`src/rtl/seg_scan_if.sv`:
```
// Bundle of display-side signals for seg_scan: digit data/strobe/enables in, decoder/anode drives out.
interface seg_scan_if #(
    parameter int unsigned NUM_DIGITS = 8
);
    logic [4*NUM_DIGITS-1:0] data;
    logic                    load;
    logic [NUM_DIGITS-1:0]   digit_en;
    logic [3:0]              num;
    logic [NUM_DIGITS-1:0]   an;
    logic [2:0]              slot;

    modport master (
        output data, load, digit_en,
        input  num, an, slot
    );

    modport slave (
        input  data, load, digit_en,
        output num, an, slot
    );
endinterface

```
`src/rtl/seg_scan.sv`:
```
// Time-multiplexed common-anode 7-segment scanner with an all-off gap at the start of each slot.
// Define SEG_SCAN_ZERO_BLANK_EN to add leading-zero suppression of positions 1 and up.
module seg_scan #(
    parameter int unsigned NUM_DIGITS   = 8,
    parameter int unsigned SCAN_DIV     = 100000,
    parameter int unsigned BLANK_CYCLES = 1000
) (
    input logic       clk,
    input logic       rst_n,
    seg_scan_if.slave bus
);
    localparam int unsigned IdxW = (NUM_DIGITS > 1) ? $clog2(NUM_DIGITS) : 1;
    localparam int unsigned CntW = $clog2(SCAN_DIV);
    localparam logic [CntW-1:0] CntMax = CntW'(SCAN_DIV - 1);
    localparam logic [IdxW-1:0] IdxMax = IdxW'(NUM_DIGITS - 1);

    typedef enum logic {StBlank, StOn} state_e;
    localparam state_e StReset = (BLANK_CYCLES == 0) ? StOn : StBlank;

    logic [4*NUM_DIGITS-1:0] shadow_q, shadow_d;
    logic [CntW-1:0]         div_cnt_q, div_cnt_d;
    logic [IdxW-1:0]         idx_q, idx_d;
    state_e                  state_q, state_d;
    logic [NUM_DIGITS-1:0]   an_q, an_d;
    logic [3:0]              num_q, num_d;
    logic [2:0]              slot_q, slot_d;
    logic                    div_wrap;
    logic                    in_blank_d;
    logic [NUM_DIGITS-1:0]   suppress;

    always_comb begin
        shadow_d  = bus.load ? bus.data : shadow_q;
        div_wrap  = (div_cnt_q == CntMax);
        div_cnt_d = div_wrap ? '0 : div_cnt_q + 1'b1;
        idx_d     = idx_q;
        if (div_wrap) begin
            idx_d = (idx_q == IdxMax) ? '0 : idx_q + 1'b1;
        end
    end

    // The FSM tracks the counter value it will hold after this edge, so state_q and div_cnt_q agree.
    if (BLANK_CYCLES == 0) begin : g_no_blank
        assign in_blank_d = 1'b0;
    end else begin : g_blank
        assign in_blank_d = (32'(div_cnt_d) < BLANK_CYCLES);
    end

    always_comb begin
        state_d = state_q;
        unique case (state_q)
            StBlank: if (!in_blank_d) state_d = StOn;
            StOn:    if (in_blank_d)  state_d = StBlank;
            default: state_d = StReset;
        endcase
    end

`ifdef SEG_SCAN_ZERO_BLANK_EN
    // A position is suppressed when it and every position above it hold zero; position 0 never is.
    always_comb begin
        logic zero_above;
        zero_above = 1'b1;
        suppress   = '0;
        for (int i = int'(NUM_DIGITS) - 1; i >= 1; i--) begin
            zero_above  = zero_above & (shadow_q[4*i +: 4] == 4'h0);
            suppress[i] = zero_above;
        end
    end
`else
    assign suppress = '0;
`endif

    always_comb begin
        an_d = '1;
        if (state_q == StOn && bus.digit_en[idx_q] && !suppress[idx_q]) begin
            an_d[idx_q] = 1'b0;
        end
        num_d  = shadow_q[4*idx_q +: 4];
        slot_d = 3'(idx_q);
    end

    always_ff @(posedge clk or negedge rst_n) begin
        if (!rst_n) begin
            shadow_q  <= '0;
            div_cnt_q <= '0;
            idx_q     <= '0;
            state_q   <= StReset;
            an_q      <= '1;
            num_q     <= '0;
            slot_q    <= '0;
        end else begin
            shadow_q  <= shadow_d;
            div_cnt_q <= div_cnt_d;
            idx_q     <= idx_d;
            state_q   <= state_d;
            an_q      <= an_d;
            num_q     <= num_d;
            slot_q    <= slot_d;
        end
    end

    assign bus.an   = an_q;
    assign bus.num  = num_q;
    assign bus.slot = slot_q;
endmodule

```
`src/flat_wrapper.sv`:
```
// flat-port wrapper written by rule: the top's interface ports become plain ports
module seg_scan_flat 
#(
    parameter int unsigned NUM_DIGITS   = 8,
    parameter int unsigned SCAN_DIV     = 100000,
    parameter int unsigned BLANK_CYCLES = 1000
)
  (clk, rst_n, bus_data, bus_load, bus_digit_en, bus_num, bus_an, bus_slot);
  seg_scan_if #(.NUM_DIGITS(NUM_DIGITS)) bus_i ();
  input logic clk;
  input logic rst_n;
  input wire logic [$bits(bus_i.data)-1:0] bus_data;
  input wire logic [$bits(bus_i.load)-1:0] bus_load;
  input wire logic [$bits(bus_i.digit_en)-1:0] bus_digit_en;
  output wire logic [$bits(bus_i.num)-1:0] bus_num;
  output wire logic [$bits(bus_i.an)-1:0] bus_an;
  output wire logic [$bits(bus_i.slot)-1:0] bus_slot;
  assign bus_i.data = bus_data;
  assign bus_i.load = bus_load;
  assign bus_i.digit_en = bus_digit_en;
  assign bus_num = bus_i.num;
  assign bus_an = bus_i.an;
  assign bus_slot = bus_i.slot;
  seg_scan #(.NUM_DIGITS(NUM_DIGITS), .SCAN_DIV(SCAN_DIV), .BLANK_CYCLES(BLANK_CYCLES)) u_core (.clk(clk), .rst_n(rst_n), .bus(bus_i));
endmodule
```
`config.mk`:
```
export PLATFORM = asap7
export DESIGN_NAME = seg_scan_flat
export DESIGN_NICKNAME = d
export VERILOG_FILES = /design/src/rtl/seg_scan_if.sv /design/src/rtl/seg_scan.sv /design/src/flat_wrapper.sv
export SDC_FILE = /design/constraint.sdc
export NUM_CORES = 1
export LEC_CHECK = 0
export ABC_CLOCK_PERIOD_IN_PS = 438
export BUFFER_PORTS_ARGS = -buffer_cell BUFx2_ASAP7_75t_R
export CAP_MARGIN = 20
export CORE_MARGIN = 2.5
export CORE_UTILIZATION = 30
export CORNER = TC
export DETAILED_ROUTE_END_ITERATION = 7
export GPL_TIMING_DRIVEN = 0
export PLACE_DENSITY = 0.58
export SETUP_SLACK_MARGIN = 2.0
export SLEW_MARGIN = 20
export SYNTH_ARGS = -nofsm -noshare
export SYNTH_HDL_FRONTEND = slang
export SYNTH_SLANG_ARGS = --single-unit
```
`constraint.sdc`:
```
# times in ps, capacitances in fF
create_clock -name clk -period 438 [get_ports clk]
set_input_delay 21.9 -clock clk [delete_from_list [all_inputs] [get_ports clk]]
set_output_delay 21.9 -clock clk [all_outputs]
set_load 3 [all_outputs]
```
==> impl_metrics.py, run 1 <==
metrics = {
    "grt": {
        "use_m4_pct": 1.24,
        "track_usage_pct": 4.06,
        "top_usage_layer": "M2",
        "m2_usage_pct": 9.46,
        "globalRouteOverflowTotal": 0,
        "grt_pass1_wl_mm": 1.59,
        "grt_pass1_vias": 3257,
        "grtUsagem3_pct": 7.21,
        "grt_max_degree": 69,
    },
    "die": {
        "fp.dieH_um": 17.4,
        "ioPinCount": 58,
        "rows": 45,
        "design.core.area_um2": 150,
        "die_x_um": 17.4,
        "fp.dieArea_um2": 304,
        "initial_core_util_pct": 30.9,
    },
    "cts": {
        "htreeDepth": 3,
        "cts_tree": "built",
        "cts_buffer_depth": 2,
        "cts_buffers": 9,
        "cts.sinks": 68,
        "clk_latency_ps": 62,
        "root_buffer": "BUFx4",
        "clkTransAtPathRegs_ps": 21,
    },
    "detailed_routing": {
        "drc_errors": 0,
        "ant_nets": 0,
        "drt-initial-drc-count": 76,
        "wl_um": 979,
        "routedWlPerCell_um": 1.64,
        "drt_first_pass_iters": 3,
        "viasPerCell": 5.64,
        "vias": 3375,
    },
    "finish": {
        "drive_gt1_share_pct": 40.0,
        "final_cell_area_um2": 63.1,
        "areaGrowthSynthToFinish_pct": 35.8,
        "num-nets-final": 547,
        "antenna_cells": 0,
        "multi_input_area_um2": 18.0,
        "seq_area_um2": 25.8,
        "post-route-util_pct": 42.0,
        "nFillCells": 764,
    },
    "pwr": {
        "p_per_area_mw_per_mm2": 5330,
        "vdd_ir_drop_max_mv": 1.23,
        "power.leakage_nw": 43.8,
        "power_mw": 0.336,
    },
    "timing": {
        "clock_skew_ps": 4.21,
        "tightestPinTransition_ps": 215,
        "fin_crit_sh_pct": 78.4,
        "setup_violations": 0,
        "rsz0062_at_grt": "no",
        "final.setup.tns_ps": 0,
        "fin_hold_ws_ps": 5.72,
        "slew_headroom_pct": 32.7,
        "finalHoldViolations": 0,
        "period_needed_ps": 343,
        "max_freq_mhz": 2910,
        "slew_violations": 0,
    },
    "placement": {
        "place.gp.congestion": 0.531,
        "place.port_buffers": 56,
        "placed_cell_area_um2": 56.1,
        "dp_hpwl_um": 740,
    },
    "synthesis": {
        "synth.most_common_cell": "DFFASRHQNx1",
        "synth_top_area_cell": "DFFASRHQNx1",
        "synth_area_per_cell_um2": 0.155,
        "synthArstFlopShare_pct": 100,
        "seq_area_frac_synth_pct": 55.5,
        "yosys_warnings": 1,
        "synth_cell_types": 26,
        "netlist.area_leader.share_pct": 55.5,
        "synth_seq_cells": 68,
        "synth_flop_cell": "DFFASRHQNx1",
        "netlist_area_um2": 46.5,
        "synth_area_leaders": "DFFASRHQNx1, AO21x1, NOR2x1",
        "synth_cells": 299,
        "synth_common_cells": "DFFASRHQNx1, AO21x1, NOR2x1",
    },
    "setup_path": {
        "worstSetupEndpoint": "u_core.state_q",
        "r2r_start": "u_core.div_cnt_q[0]",
        "path_max_fanout": 9,
        "critPathLaunch": "u_core.div_cnt_q[0]",
        "r2r-end": "u_core.state_q",
        "worst_setup_path_start_kind": "flip-flop",
        "critPathCaptureType": "flip-flop",
        "worst_ep_arrival_time_ps": 399,
        "reg2reg_depth": 7,
        "criticalPathCategory": "reg -> reg",
        "critPathRequiredTime_ps": 493,
        "worst-r2r-setup-slack_ps": 95,
    },
    "job": {
        "cap_violations": 0,
    },
    "outcome": {
        "status": "finished clean",
    },
    "min_path": {
        "hp-class": "in -> reg",
    },
}
-- power breakdown --
part	switching, mW	internal, mW	total, mW	leakage, nW
Clock	0.0606	0.0754	0.136	2.30
Sequential	0.00617	0.142	0.148	11.5
Combinational	0.0238	0.0280	0.0519	30.0
Total	0.0906	0.246	0.336	43.8
-- placed cells by master, fill, tap and decap left out, types with 3 or more instances in the layout --
| master | instances |
|---|---|
| XOR2x2 | 6 |
| TIEHIx1 | 68 |
| AO21x1 | 42 |
| OA211x2 | 6 |
| OR4x1 | 17 |
| BUFx4 | 9 |
| AND2x2 | 13 |
| OA21x2 | 6 |
| OR3x1 | 11 |
| DFFASRHQNx1 | 68 |
| BUFx2 | 144 |
| OA22x2 | 3 |
| XNOR2x2 | 4 |
| AND3x1 | 7 |
| OAI21x1 | 6 |
| NAND2x1 | 10 |
| NOR2x1 | 38 |
| INVx1 | 31 |
| OR2x2 | 3 |
-- per-stage QoR --
step | setup slack (ps) | cells
6_report | 94.6 | 598
2_1_floorplan | 113 | 366
3_5_place_dp | 99.9 | 512
3_3_place_gp | 102 | 512
5_1_grt | 87.6 | 598
4_1_cts | 95.7 | 598
-- cell families after synthesis --
| logic type | share of synthesized area (%) |
|---|---|
| AO/OA/AOI/OAI | 14.4 |
| XOR/XNOR | 3.83 |
| buffers and inverters | 5.74 |
| flip-flops | 55.5 |
| other | 0.0941 |
| AND/OR/NAND/NOR | 20.4 |
-- per-layer routing --
metal  part of all wire, %  wire, um
M2                      43       422
M7                       0         0
M5                     5.0        49
M4                     8.1        79
M3                      44       427
M6                       0         0
-- worst max-delay path: stages, from the launching register on --
cell and delay (ps):
DFFASRHQNx1 78, OR4x1 47, BUFx6f 24, OR3x2 45
OR4x1 51, XNOR2x1 27, OR2x2 25, OR4x1 39
-- flip-flops by register name, indices dropped and copies added (netlist names) --
name / flops
u_core.state_q: 1
u_core.bus.an: 8
u_core.bus.slot: 3
u_core.idx_q: 3
u_core.shadow_q: 32
u_core.div_cnt_q: 17
u_core.bus.num: 4
-- how the worst min path moves through the flow --
stage | end | start | depth (start not counted)
6_report | u_core.bus.an[6] | bus_digit_en[4] | 3
2_1_floorplan | u_core.bus.an[0] | rst_n | 0
5_1_grt | u_core.bus.an[6] | bus_digit_en[4] | 3
3_5_place_dp | u_core.shadow_q[11] | bus_data[11] | 2
4_1_cts | u_core.bus.an[6] | bus_digit_en[4] | 3
3_3_place_gp | u_core.shadow_q[15] | bus_data[15] | 2
-- final cells by class --
class                   instances  share of cell area (%)
clock buffers                  15                    2.89
well taps                      90                    4.16
flip-flops and latches         68                    40.8
tie cells                      68                    4.71
inverters                      31                    2.15
multi-input cells             182                    28.5
repair buffers                127                    14.7
plain buffers                  17                    2.08
-- what timing repair did --
item	4_1_cts	5_1_grt
setup endpoints to repair	0	0
resized for setup	0	0
endpoints found under the hold margin	50	0
setup buffers	0	0
hold buffers	71	0
Note: power is estimated with default switching activity, not from simulation.
==> run 2, diff against run 1 <==
- ABC_CLOCK_PERIOD_IN_PS: 438 -> 340
- clock period: 438 -> 340 ps (I/O delays scaled with it)
==> run 2 against run 1 <==
  * Global-route usage unchanged
  * Fmax increased by 4.5%
  * Hold slack got worse by 3.9 ps
  * First-iteration DRC count decreased by 5.3%
  * Critical endpoint unchanged
  * Largest cell class unchanged
  * Largest power group unchanged
  * Clock skew about the same
==> impl_metrics.py, run 2 (synthesis gave the netlist of run 1 again) <==
metrics = {
    "outcome": {
        "status": "finished clean",
    },
    "setup_path": {
        "critPathCaptureType": "flip-flop",
        "cp.buffers_inverters": 1,
        "r2r_start": "u_core.div_cnt_q[3]",
        "cp_slowest_cell": "DFFASRHQNx1",
        "worst_setup_path_start_kind": "flip-flop",
        "cp_top_family": "simple AND/OR/NAND/NOR gates",
        "criticalPathCategory": "reg -> reg",
        "critPathLaunch": "u_core.div_cnt_q[3]",
        "path_cells": "OR4x1 -> BUFx6f -> OR3x2 -> OR4x1 -> XNOR2x1 -> OR2x2 -> OR4x1",
        "cp_common_cell": "OR4x1",
        "worst_ep_arrival_time_ps": 384,
        "slowest_delay_ps": 69,
        "path_max_fanout": 9,
        "critPathRequiredTime_ps": 396,
    },
    "timing": {
        "rsz0062_at_grt": "no",
        "slew_headroom_pct": 33.3,
        "max_freq_mhz": 3040,
        "tightestPinTransition_ps": 213,
        "period_needed_ps": 329,
        "setup_slack_ps": 11.3,
        "slew_violations": 0,
        "finalHoldViolations": 0,
        "setup_violations": 0,
        "final.setup.tns_ps": 0,
        "fin_crit_sh_pct": 96.7,
        "clock_skew_ps": 4.18,
    },
    "die": {
        "design.core.area_um2": 150,
        "ioPinCount": 58,
        "rows": 45,
        "fp.dieArea_um2": 304,
        "die_x_um": 17.4,
        "initial_core_util_pct": 30.9,
        "fp.dieH_um": 17.4,
    },
    "pwr": {
        "p_int_mw": 0.316,
        "power.leakage_nw": 44.5,
        "clockPowerShare_pct": 40.4,
        "power.switching_mw": 0.117,
        "vdd_ir_drop_max_mv": 1.58,
        "power_frac_comb_pct": 15.5,
        "swShare_pct": 27.0,
        "p_per_area_mw_per_mm2": 6830,
        "p_seq_share_pct": 44.1,
    },
    "grt": {
        "grt_pass1_vias": 3262,
        "grt_max_degree": 69,
        "track_usage_pct": 4.06,
        "grt_pass1_wl_mm": 1.60,
        "globalRouteOverflowTotal": 0,
    },
    "finish": {
        "areaGrowthSynthToFinish_pct": 36.6,
        "num-nets-final": 551,
        "drive_gt1_share_pct": 40.4,
        "registers.top_by_ff_count": "u_core.shadow_q",
        "final_cell_mix": "BUFx2, DFFASRHQNx1, TIEHIx1, AO21x1, NOR2x1",
        "antenna_cells": 0,
        "layout_commonest_cell": "BUFx2",
        "largest_reg_flops": 32,
    },
    "cts": {
        "cts_tree": "built",
        "clkTransAtPathRegs_ps": 22,
        "cts_resized": 0,
        "cts.sinks": 68,
        "cts_buffer_depth": 2,
        "clk_latency_ps": 62,
        "cts_buffers": 9,
        "htreeDepth": 3,
        "root_buffer": "BUFx4",
    },
    "placement": {
        "place.gp.congestion": 0.531,
        "dp_hpwl_um": 740,
        "dp_slack_ps": 1.87,
        "place.port_buffers": 56,
    },
    "detailed_routing": {
        "ant_nets": 0,
        "m3WireLength_um": 427,
        "viasPerCell": 5.65,
        "routedWlPerCell_um": 1.63,
        "m4_wirelength_um": 79,
        "drt_first_pass_iters": 3,
        "drt-m2-wl_um": 424,
        "vias": 3401,
        "wl_um": 981,
        "drc_errors": 0,
        "drt-initial-drc-count": 72,
    },
    "job": {
        "cap_violations": 0,
    },
    "min_path": {
        "hp-class": "in -> async",
    },
}
-- run 2: cell types whose count changed in the layout (fill, tap and decap cells not counted), sizes merged --
| cell | previous run | this run |
|---|---|---|
| BUF | 159 | 163 |
-- run 2: final cells by class --
class | instances | area, um2
Buffer | 17 | 1.31
Clock buffer | 15 | 1.82
Fill cell | 766 | 86.8
Inverter | 31 | 1.36
Multi-Input combinational cell | 182 | 18.0
Sequential cell | 68 | 25.8
Tap cell | 90 | 2.62
Tie cell | 68 | 2.97
Timing Repair Buffer | 131 | 9.61
-- run 2: repair_timing --
action                                  in CTS  in global routing
hold buffers                                72                  0
hold endpoints to repair                    98                  0
endpoints found under the setup margin       1                  1
setup buffers                                2                  1
-- run 2: metrics by stage --
step / cells / utilization [%] / power [mW] / hold slack, ps / instance area, um2
finish: 602 / 42.2 / 0.433 / 1.79 / 63.5
global route: 602 / 42.2 / 0.449 / 0.0826 / 63.5
CTS: 601 / 42.2 / 0.437 / 0.557 / 63.4
detailed placement: 512 / 37.4 / 0.249 / 40.9 / 56.1
global placement: 512 / 37.3 / 0.249 / 40.8 / 56.1
floorplan: 366 / - / 0.230 / -9.67 / 49.4
-- run 2: worst paths after layout --
check / end / slack (ps) / cells after the start
max in group asynchronous: u_core.bus.an[4] / 236 / 2
min in group clk: u_core.shadow_q[0] / 3 / 3
hold / removal: u_core.shadow_q[26] / 2 / 2
setup reg to reg: u_core.state_q / 11 / 7
setup / recovery: u_core.state_q / 11 / 7
hold reg to reg: u_core.shadow_q[0] / 69 / 2
-- run 2: power by group through the flow --
stage / clock network [mW] / logic (mW) / registers (mW)
after floorplan: 0 / 0.0355 / 0.194
after global placement: 0 / 0.0526 / 0.196
after detailed placement: 0 / 0.0531 / 0.196
after CTS: 0.178 / 0.0672 / 0.191
after global routing: 0.186 / 0.0713 / 0.192
final: 0.175 / 0.0670 / 0.191
-- run 2: routing by layer --
layer  global-route usage (%)  share of wire (%)
M2                       9.46                 43
M3                       7.21                 44
M4                       1.24                8.1
M5                       2.02                5.0
M6                          0                  0
M7                          0                  0
==> run 3, diff against run 2 <==
- HOLD_SLACK_MARGIN: default -> 12.0
==> run 3 against run 2 <==
  * Cell count grew 6.5%
  * Clock skew shrank 0.095 ps
  * Fmax is essentially flat
  * Die area is the same
  * Core utilization grew 1.9 points
  * Via count grew 3.0%
==> impl_metrics.py, run 3 (synthesis gave the netlist of run 1 again) <==
metrics = {
    "outcome": {
        "status": "finished clean",
    },
    "finish": {
        "stdcell_count": 641,
        "nFillCells": 761,
        "num-nets-final": 590,
        "largest_reg_flops": 32,
        "seq_area_um2": 25.8,
        "antenna_cells": 0,
        "layout_commonest_cell": "BUFx2",
        "areaGrowthSynthToFinish_pct": 42.7,
        "multi_input_area_um2": 18.0,
        "final_cell_mix": "BUFx2, DFFASRHQNx1, TIEHIx1, AO21x1, NOR2x1",
        "drive_gt1_share_pct": 44.6,
        "registers.top_by_ff_count": "u_core.shadow_q",
        "final_cell_area_um2": 66.3,
    },
    "cts": {
        "cts.sinks": 68,
        "root_buffer": "BUFx4",
        "cts_buffers": 9,
        "cts_tree": "built",
        "clkTransAtPathRegs_ps": 21,
        "htreeDepth": 3,
        "cts_buffer_depth": 2,
        "clk_latency_ps": 62,
    },
    "grt": {
        "track_usage_pct": 4.19,
        "grt_pass1_vias": 3432,
        "grt_pass1_wl_mm": 1.65,
        "grt_max_degree": 53,
        "globalRouteOverflowTotal": 0,
    },
    "timing": {
        "slew_violations": 0,
        "rsz0062_at_grt": "no",
        "period_needed_ps": 329,
        "finalHoldViolations": 0,
        "max_freq_mhz": 3040,
        "clock_skew_ps": 4.08,
        "tightestPinTransition_ps": 175,
        "fin_crit_sh_pct": 96.7,
        "final.setup.tns_ps": 0,
        "slew_headroom_pct": 45.4,
        "setup_violations": 0,
    },
    "die": {
        "fp.dieH_um": 17.4,
        "rows": 45,
        "die_x_um": 17.4,
        "initial_core_util_pct": 30.9,
        "design.core.area_um2": 150,
        "fp.dieArea_um2": 304,
        "ioPinCount": 58,
    },
    "detailed_routing": {
        "vias": 3502,
        "viasPerCell": 5.46,
        "wl_mm": 1.01,
        "drt_first_pass_iters": 4,
        "m4_wirelength_um": 76,
        "m3WireLength_um": 445,
        "routedWlPerCell_um": 1.58,
        "drc_errors": 0,
        "drt-m2-wl_um": 441,
        "ant_nets": 0,
        "drt-initial-drc-count": 98,
    },
    "min_path": {
        "hp-class": "in -> reg",
        "min_to": "u_core.bus.an[2]",
        "hp-start": "bus_digit_en[2]",
        "min_path_cells": 4,
    },
    "setup_path": {
        "critPathCaptureType": "flip-flop",
        "r2r-end": "u_core.state_q",
        "worst_setup_path_start_kind": "flip-flop",
        "critPathRequiredTime_ps": 395,
        "path_max_fanout": 9,
        "reg2reg_depth": 7,
        "r2r_start": "u_core.div_cnt_q[3]",
        "criticalPathCategory": "reg -> reg",
        "worst-r2r-setup-slack_ps": 11,
        "worst_ep_arrival_time_ps": 384,
    },
    "pwr": {
        "p_per_area_mw_per_mm2": 6720,
        "vdd_ir_drop_max_mv": 1.63,
        "power.leakage_nw": 47.3,
    },
    "job": {
        "cap_violations": 0,
    },
    "placement": {
        "placed_cell_area_um2": 56.1,
        "place.gp.congestion": 0.531,
        "dp_hpwl_um": 740,
        "place_inst": 512,
        "place.port_buffers": 56,
    },
}
-- run 3: through the flow --
step	hold slack [ps]	utilization [%]	total power, mW	worst slack (ps)
floorplan	-9.67	-	0.230	15.2
detailed placement	40.9	37.4	0.249	1.87
global route	12.1	44.1	0.461	2.68
CTS	-1.15	43.9	0.447	6.71
global placement	40.8	37.3	0.249	4.37
finish	14.1	44.1	0.445	11.2
-- run 3: area by class of cell --
type / count / share of cell area (%)
Timing Repair Buffer: 170 / 18.8
Sequential cell: 68 / 38.9
Tap cell: 90 / 3.96
Multi-Input combinational cell: 182 / 27.1
Buffer: 17 / 1.98
Tie cell: 68 / 4.49
Inverter: 31 / 2.05
Clock buffer: 15 / 2.75
-- run 3: worst max-delay path: stages, from the launching register on --
cell and delay, ps:
DFFASRHQNx1 69, OR4x1 42, BUFx6f 24, OR3x2 45
OR4x1 51, XNOR2x1 27, OR2x2 24, OR4x1 38
-- run 3: how the worst max path moves through the flow --
stage / from / end / slack (ps) / depth (start not counted)
2_1_floorplan: u_core.div_cnt_q[0] / u_core.state_q / 15 / 7
3_3_place_gp: u_core.div_cnt_q[0] / u_core.state_q / 4 / 7
3_5_place_dp: u_core.div_cnt_q[0] / u_core.state_q / 2 / 7
4_1_cts: u_core.div_cnt_q[2] / u_core.state_q / 7 / 7
5_1_grt: u_core.div_cnt_q[3] / u_core.state_q / 3 / 7
6_report: u_core.div_cnt_q[3] / u_core.state_q / 11 / 7
-- run 3: report_power, final --
part | total, mW | internal, mW | switching, mW
registers | 0.191 | 0.183 | 0.00799
logic | 0.0789 | 0.0451 | 0.0337
clock network | 0.175 | 0.0972 | 0.0783
total | 0.445 | 0.325 | 0.120
-- run 3: repair_timing --
action | in CTS | in global routing
cloned | 0 | 0
hold buffers | 107 | 4
hold endpoints to repair | 98 | 6
setup endpoints to repair | 1 | 1
gates resized for setup | 0 | 0
setup buffers | 2 | 1
-- run 3: layer usage --
| layer | vias to the layer above | global-route usage [%] | part of all wire [%] |
|---|---|---|---|
| M7 | - | 0 | 0 |
| M6 | 0 | 0 | 0 |
| M2 | 1890 | 9.71 | 43 |
| M3 | 158 | 7.60 | 44 |
| M5 | 0 | 2.02 | 5.0 |
| M1 | 1420 | - | - |
| M4 | 34 | 1.19 | 7.5 |
